--- src/rtl/alu_seq_pkg.sv ---
// Shared constants for the ALU sequencer: opcodes, ALU selects, FSM states, field offsets.
// Latency: n/a (declarations only).
// Backpressure: n/a.
package alu_seq_pkg;

    // Instruction opcodes (instr[15:12])
    localparam logic [3:0] OP_ADD = 4'b0000;
    localparam logic [3:0] OP_SUB = 4'b0001;
    localparam logic [3:0] OP_AND = 4'b0010;
    localparam logic [3:0] OP_OR  = 4'b0011;
    localparam logic [3:0] OP_CLR = 4'b0100;
    localparam logic [3:0] OP_LDI = 4'b0101;

    // ALU select encodings
    localparam logic [3:0] SEL_NOP = 4'b0000;
    localparam logic [3:0] SEL_ADD = 4'b0001;
    localparam logic [3:0] SEL_SUB = 4'b0010;
    localparam logic [3:0] SEL_AND = 4'b0011;
    localparam logic [3:0] SEL_OR  = 4'b0100;
    localparam logic [3:0] SEL_CLR = 4'b0101;

    // Sequencer states
    localparam logic [1:0] IDLE   = 2'd0;
    localparam logic [1:0] DECODE = 2'd1;
    localparam logic [1:0] EXEC   = 2'd2;
    localparam logic [1:0] WB     = 2'd3;

    // Instruction field offsets (LSB positions)
    localparam int OPC_LSB = 12;
    localparam int RD_LSB  = 10;
    localparam int RS1_LSB = 8;
    localparam int RS2_LSB = 6;
    localparam int IMM_LSB = 0;

    // LDI and illegal opcodes leave the ALU idle.
    function automatic logic [3:0] opc_to_sel(input logic [3:0] opc);
        logic [3:0] sel;
        case (opc)
            OP_ADD:  sel = SEL_ADD;
            OP_SUB:  sel = SEL_SUB;
            OP_AND:  sel = SEL_AND;
            OP_OR:   sel = SEL_OR;
            OP_CLR:  sel = SEL_CLR;
            default: sel = SEL_NOP;
        endcase
        return sel;
    endfunction

    function automatic logic opc_legal(input logic [3:0] opc);
        return (opc <= OP_LDI);
    endfunction

endpackage

--- src/rtl/alu_seq_regfile.sv ---
// Register file: NREGS x DATA_W, one synchronous write port, two async read ports plus debug read.
// Latency: write visible on reads the cycle after the write edge; reads combinational.
// Backpressure: none; always accepts writes.
module alu_seq_regfile #(
    parameter int DATA_W = 13,
    parameter int NREGS  = 4,
    parameter int ADDR_W = 2
) (
    input  logic              clk,
    input  logic              rst,
    input  logic              we,
    input  logic [ADDR_W-1:0] waddr,
    input  logic [DATA_W-1:0] wdata,
    input  logic [ADDR_W-1:0] raddr_a,
    output logic [DATA_W-1:0] rdata_a,
    input  logic [ADDR_W-1:0] raddr_b,
    output logic [DATA_W-1:0] rdata_b,
    input  logic [ADDR_W-1:0] dbg_addr,
    output logic [DATA_W-1:0] dbg_data
);

    logic [DATA_W-1:0] mem [NREGS];

    // Storage: cleared by reset, single write port
    always_ff @(posedge clk or posedge rst) begin
        if (rst) begin
            for (int i = 0; i < NREGS; i++) begin
                mem[i] <= '0;
            end
        end else if (we) begin
            mem[waddr] <= wdata;
        end
    end

    assign rdata_a  = mem[raddr_a];
    assign rdata_b  = mem[raddr_b];
    assign dbg_data = mem[dbg_addr];

endmodule

--- src/rtl/alu_sequencer.sv ---
// Sequences an external ALU: fetch one instruction, read operands, drive ALU, write back.
// Latency: 4 cycles per instruction (IDLE accept, DECODE, EXEC, WB); done pulses in WB.
// Backpressure: instr_ready is high only in IDLE; instruction changes while busy are ignored.
module alu_sequencer #(
    parameter int DATA_W = 13,
    parameter int NREGS  = 4,
    parameter int ADDR_W = 2
) (
    input  logic              clk,
    input  logic              rst,
    input  logic              instr_valid,
    output logic              instr_ready,
    input  logic [15:0]       instr,
    output logic [DATA_W-1:0] alu_a,
    output logic [DATA_W-1:0] alu_b,
    output logic [3:0]        alu_sel,
    input  logic [DATA_W-1:0] alu_out,
    output logic              done,
    output logic              err,
    output logic [DATA_W-1:0] result,
    output logic              busy,
    input  logic [ADDR_W-1:0] dbg_addr,
    output logic [DATA_W-1:0] dbg_data
);
    import alu_seq_pkg::*;

    logic [1:0]        state;
    logic [15:0]       ir;
    logic              illegal;
    logic [DATA_W-1:0] res;

    logic [3:0]        opc;
    logic [ADDR_W-1:0] rd;
    logic [ADDR_W-1:0] rs1;
    logic [ADDR_W-1:0] rs2;
    logic [7:0]        imm8;
    logic [DATA_W-1:0] rdata_a;
    logic [DATA_W-1:0] rdata_b;
    logic              wr_en;

    assign opc  = ir[OPC_LSB +: 4];
    assign rd   = ir[RD_LSB  +: ADDR_W];
    assign rs1  = ir[RS1_LSB +: ADDR_W];
    assign rs2  = ir[RS2_LSB +: ADDR_W];
    assign imm8 = ir[IMM_LSB +: 8];

    assign instr_ready = (state == IDLE);
    assign busy        = (state != IDLE);
    assign done        = (state == WB);
    assign err         = done & illegal;
    assign wr_en       = done & ~illegal;

    alu_seq_regfile #(
        .DATA_W (DATA_W),
        .NREGS  (NREGS),
        .ADDR_W (ADDR_W)
    ) u_regfile (
        .clk      (clk),
        .rst      (rst),
        .we       (wr_en),
        .waddr    (rd),
        .wdata    (res),
        .raddr_a  (rs1),
        .rdata_a  (rdata_a),
        .raddr_b  (rs2),
        .rdata_b  (rdata_b),
        .dbg_addr (dbg_addr),
        .dbg_data (dbg_data)
    );

    // FSM and datapath: operands are registered straight into the ALU ports in DECODE
    // so they are stable for the whole EXEC cycle; alu_sel is only non-zero in EXEC.
    always_ff @(posedge clk or posedge rst) begin
        if (rst) begin
            state   <= IDLE;
            ir      <= '0;
            illegal <= 1'b0;
            res     <= '0;
            alu_a   <= '0;
            alu_b   <= '0;
            alu_sel <= SEL_NOP;
            result  <= '0;
        end else begin
            case (state)
                IDLE: begin
                    if (instr_valid) begin
                        ir    <= instr;
                        state <= DECODE;
                    end
                end
                DECODE: begin
                    alu_a   <= rdata_a;
                    alu_b   <= rdata_b;
                    alu_sel <= opc_to_sel(opc);
                    illegal <= ~opc_legal(opc);
                    state   <= EXEC;
                end
                EXEC: begin
                    case (opc)
                        OP_LDI:  res <= DATA_W'(imm8);
                        OP_CLR:  res <= '0;
                        default: res <= alu_out;
                    endcase
                    alu_sel <= SEL_NOP;
                    state   <= WB;
                end
                default: begin
                    if (!illegal) begin
                        result <= res;
                    end
                    state <= IDLE;
                end
            endcase
        end
    end

endmodule

--- config.mk ---
export PLATFORM = ihp-sg13g2
export DESIGN_NAME = alu_sequencer
export DESIGN_NICKNAME = d
export VERILOG_FILES = /design/src/rtl/alu_seq_pkg.sv /design/src/rtl/alu_seq_regfile.sv /design/src/rtl/alu_sequencer.sv
export SDC_FILE = /design/constraint.sdc
export NUM_CORES = 1
export LEC_CHECK = 0
export ABC_AREA = 0
export BUFFER_PORTS_ARGS = -buffer_cell sg13g2_buf_2
export CORE_MARGIN = 22
export CORE_UTILIZATION = 50
export DETAILED_ROUTE_END_ITERATION = 8
export PLACE_DENSITY = 0.84
export SLEW_MARGIN = 30
export SYNTH_ARGS = -nofsm -noshare
export SYNTH_HDL_FRONTEND = slang
export SYNTH_SLANG_ARGS = --single-unit
--- constraint.sdc ---
create_clock -name clk -period 7.55 [get_ports clk]
set_input_delay 0.3775 -clock clk [delete_from_list [all_inputs] [get_ports clk]]
set_output_delay 0.3775 -clock clk [all_outputs]
set_load 0.005 [all_outputs]
==> metrics.txt <==
status=finished with violations; failing checks=max-fanout violations; Critical Path AT=1.35 ns; tap cell count=0; R2R depth=6; Max VDD drop=~0.0035 V; min-delay worst type=primary input to flop; H-tree depth=5; Final Max Tran Viols=0; Simple-Gate Fraction of Synth Area=6.38%; diode count=0; CP max stage cell=buf_1; worst reg2reg path startpoint=state[1]; ordered list of cells on the worst path=buf_2 > buf_1 > mux4_1 > buf_2; largest family of logic cells by synthesized area=multiplexers; critical path's most frequent cell=buf_2; Remaining Overflow, GRT=0; first-pass GRT wire length=32.6 mm; Fin. Hold Viols=0; clk buf depth=3; r2r endpoint=alu_a[3]; DRC Markers=0; Placeable Area=roughly 0.022 sq mm; Critical Path Start=dbg_addr[0]; Layout area overhead=21.3%; Max Fclk=0.580 GHz; sequential area share after synthesis=56.2%; most frequent cells in the layout=126 x dfrbpq_1, 108 x mux2_1, 92 x buf_2, 51 x buf_1, 39 x mux4_1; Tcrit/Tclk final=22.9%; Crit path max-delay family=buffers and inverters; proportion of layout cells with a drive suffix above 1=roughly 25%; number of antenna violations at the first check in global routing=0; row count=39; Final Util=61.1%; Worst slew margin=84.3%; R2R setup slack=5.98 ns; Worst Path Required=7.17 ns; Netlist cell types=23; worst slew pin tran=0.393 ns; complex-gate fraction of the synthesized area=1.97%; vias per cell=around 6.7; Worst-path clk slew=~0.02 ns; DR pass1 iterations=4; pre-CTS setup slack=5.82 ns; Hold EP=res[9]; synthesized instance count=412; Initial DRC Count=224; Final ANT Viol Nets=0; Crit path largest cell delay=0.35 ns; xor/xnor share of the synthesized area=0.132%; Post-Route WL=21.5 mm; mux cell area share after synthesis=between 30% and 40%; CTS tree=built; max-fanout violation count=1; max-cap viol count=0; setup violators final=0; routed length on Metal2=12.0 mm; gr usage total=under 10%; CP Class=primary input to output port; Final WS setup=5.82 ns; post-CTS resize count=0; Crit Path Max Fanout=8; hold path start=alu_out[9]; setup TNS=0 ns; filler instances=1006; GP Congestion=0.547; # IOs=94; vias in the first global route=between 4000 and 5000; Final nets=605; Final min period=1.73 ns; CP Capture Type=output port; largest net degree at the start of global routing=17; clock skew=0.00435 ns; Cells after DPL=520; Leak=approximately 650 nW; clk sinks=126; worst-skew pair later-pin latency=roughly 0.36 ns; Setup Buffers After CTS=0; die width=192 microns; routed wl Metal3=8.91 mm; die height=192 microns; cts hold-fix bufs=0; Starting Density=about half; Metal4 WL=666 microns; Worst Hold Depth=3; yosys synthesis warning count=1; port bufs=92; TritonCTS Buffers=49; FF+latch count, synth=126; commonest non-fill, non-tap cell in the layout=dfrbpq_1; synthesized area=roughly 0.011 sq mm; Clock Root Buffer=buf_8; Non-Filler Instances=between 500 and 600; vias=3837; Startpoint Class=primary input; Power per Cell Area=241 mW/mm^2; Buf/Inv on CP=3; Syn Nets=446; Post-Syn Area per Cell=26.7 sq um; DR WL/cell=37.7 microns; die area=0.0369 sq mm; hpwl dp=15.8 mm; RSZ-0062 raised after global routing=false
[metal layers]
| layer | part of all wire [%] | vias up | GRT usage, % |
|---|---|---|---|
| Metal5 | 0 | - | 0 |
| Metal4 | 3.1 | 0 | 0.0612 |
| Metal3 | 41 | 75 | 11.8 |
| Metal2 | 56 | 1774 | 21.5 |
| Metal1 | - | 1988 | - |
[worst min-delay path, cell delays in order]
cell	delay, ns
buf_2	0.06
nand2_1	0.03
o21ai_1	0.05
[state kept, by name, indices dropped and copies added, names as in the netlist]
register       count
ir                16
alu_sel            3
alu_a             13
u_regfile.mem     52
illegal            1
res               13
state              2
alu_b             13
result            13
[synth_stat cells]
cell type,instances,area share (%)
dfrbpq_1,126,56
mux2_1,108,18
mux4_1,39,14
nand2_1,21,1.4
buf_1,17,1.1
buf_2,10,0.83
nand3_1,10,0.83
and2_1,9,0.74
nand3b_1,9,1.0
a21o_1,8,0.93
inv_1,8,0.40
nand4_1,8,0.79
o21ai_1,8,0.66
buf_8,6,1.3
nand2b_1,6,0.50
nor2_1,5,0.33
nor3_2,4,0.59
a21oi_1,3,0.25
buf_4,2,0.26
nor2b_1,2,0.17
a221oi_1,1,0.13
tielo,1,0.066
xor2_1,1,0.13
[report_power, final]
group          internal, mW  switching [mW]
logic                 0.508           0.292
registers              1.33           0.206
clock network         0.627           0.248
total                  2.46           0.746
[through the flow]
step                      instance area, sq um  total power [mW]  hold slack [ns]
after global routing                     13300              3.34            0.169
after CTS                                13300              3.23            0.173
after global placement                   11800              2.30            0.291
after floorplan                          11000              2.08            0.269
final                                    13300              3.21            0.191
after detailed placement                 11800              2.34            0.299
[kinds of logic (layout without fill, tap and decap cells)]
group,count (synthesis),after routing
xor gates and xnor gates,1,1
and+or+nand+nor,74,74
other,1,1
muxes,147,147
AOI/OAI and AO/OA,20,20
DFF,126,126
buffers and inverters,43,202
[area by class of cell]
class | instances | area (sq um) | share of cell area [%]
sequential | 126 | 6170 | 46.3
multi-input combinational | 242 | 4380 | 32.9
clock buffer | 49 | 1500 | 11.3
timing repair buffer | 143 | 1200 | 9.05
inverter | 8 | 43.5 | 0.327
clock inverter | 2 | 10.9 | 0.0817
tie | 1 | 7.26 | 0.0545
[how the worst max path moves through the flow]
stage                        end  slack, ns  depth (start not counted)
floorplan               alu_a[0]       4.81                          1
global placement    dbg_data[12]       5.83                          4
detailed placement  dbg_data[12]       5.82                          4
CTS                 dbg_data[12]       5.81                          4
global route        dbg_data[12]       5.79                          4
finish              dbg_data[12]       5.82                          4
No activity file was read; power rests on OpenSTA's default activity.
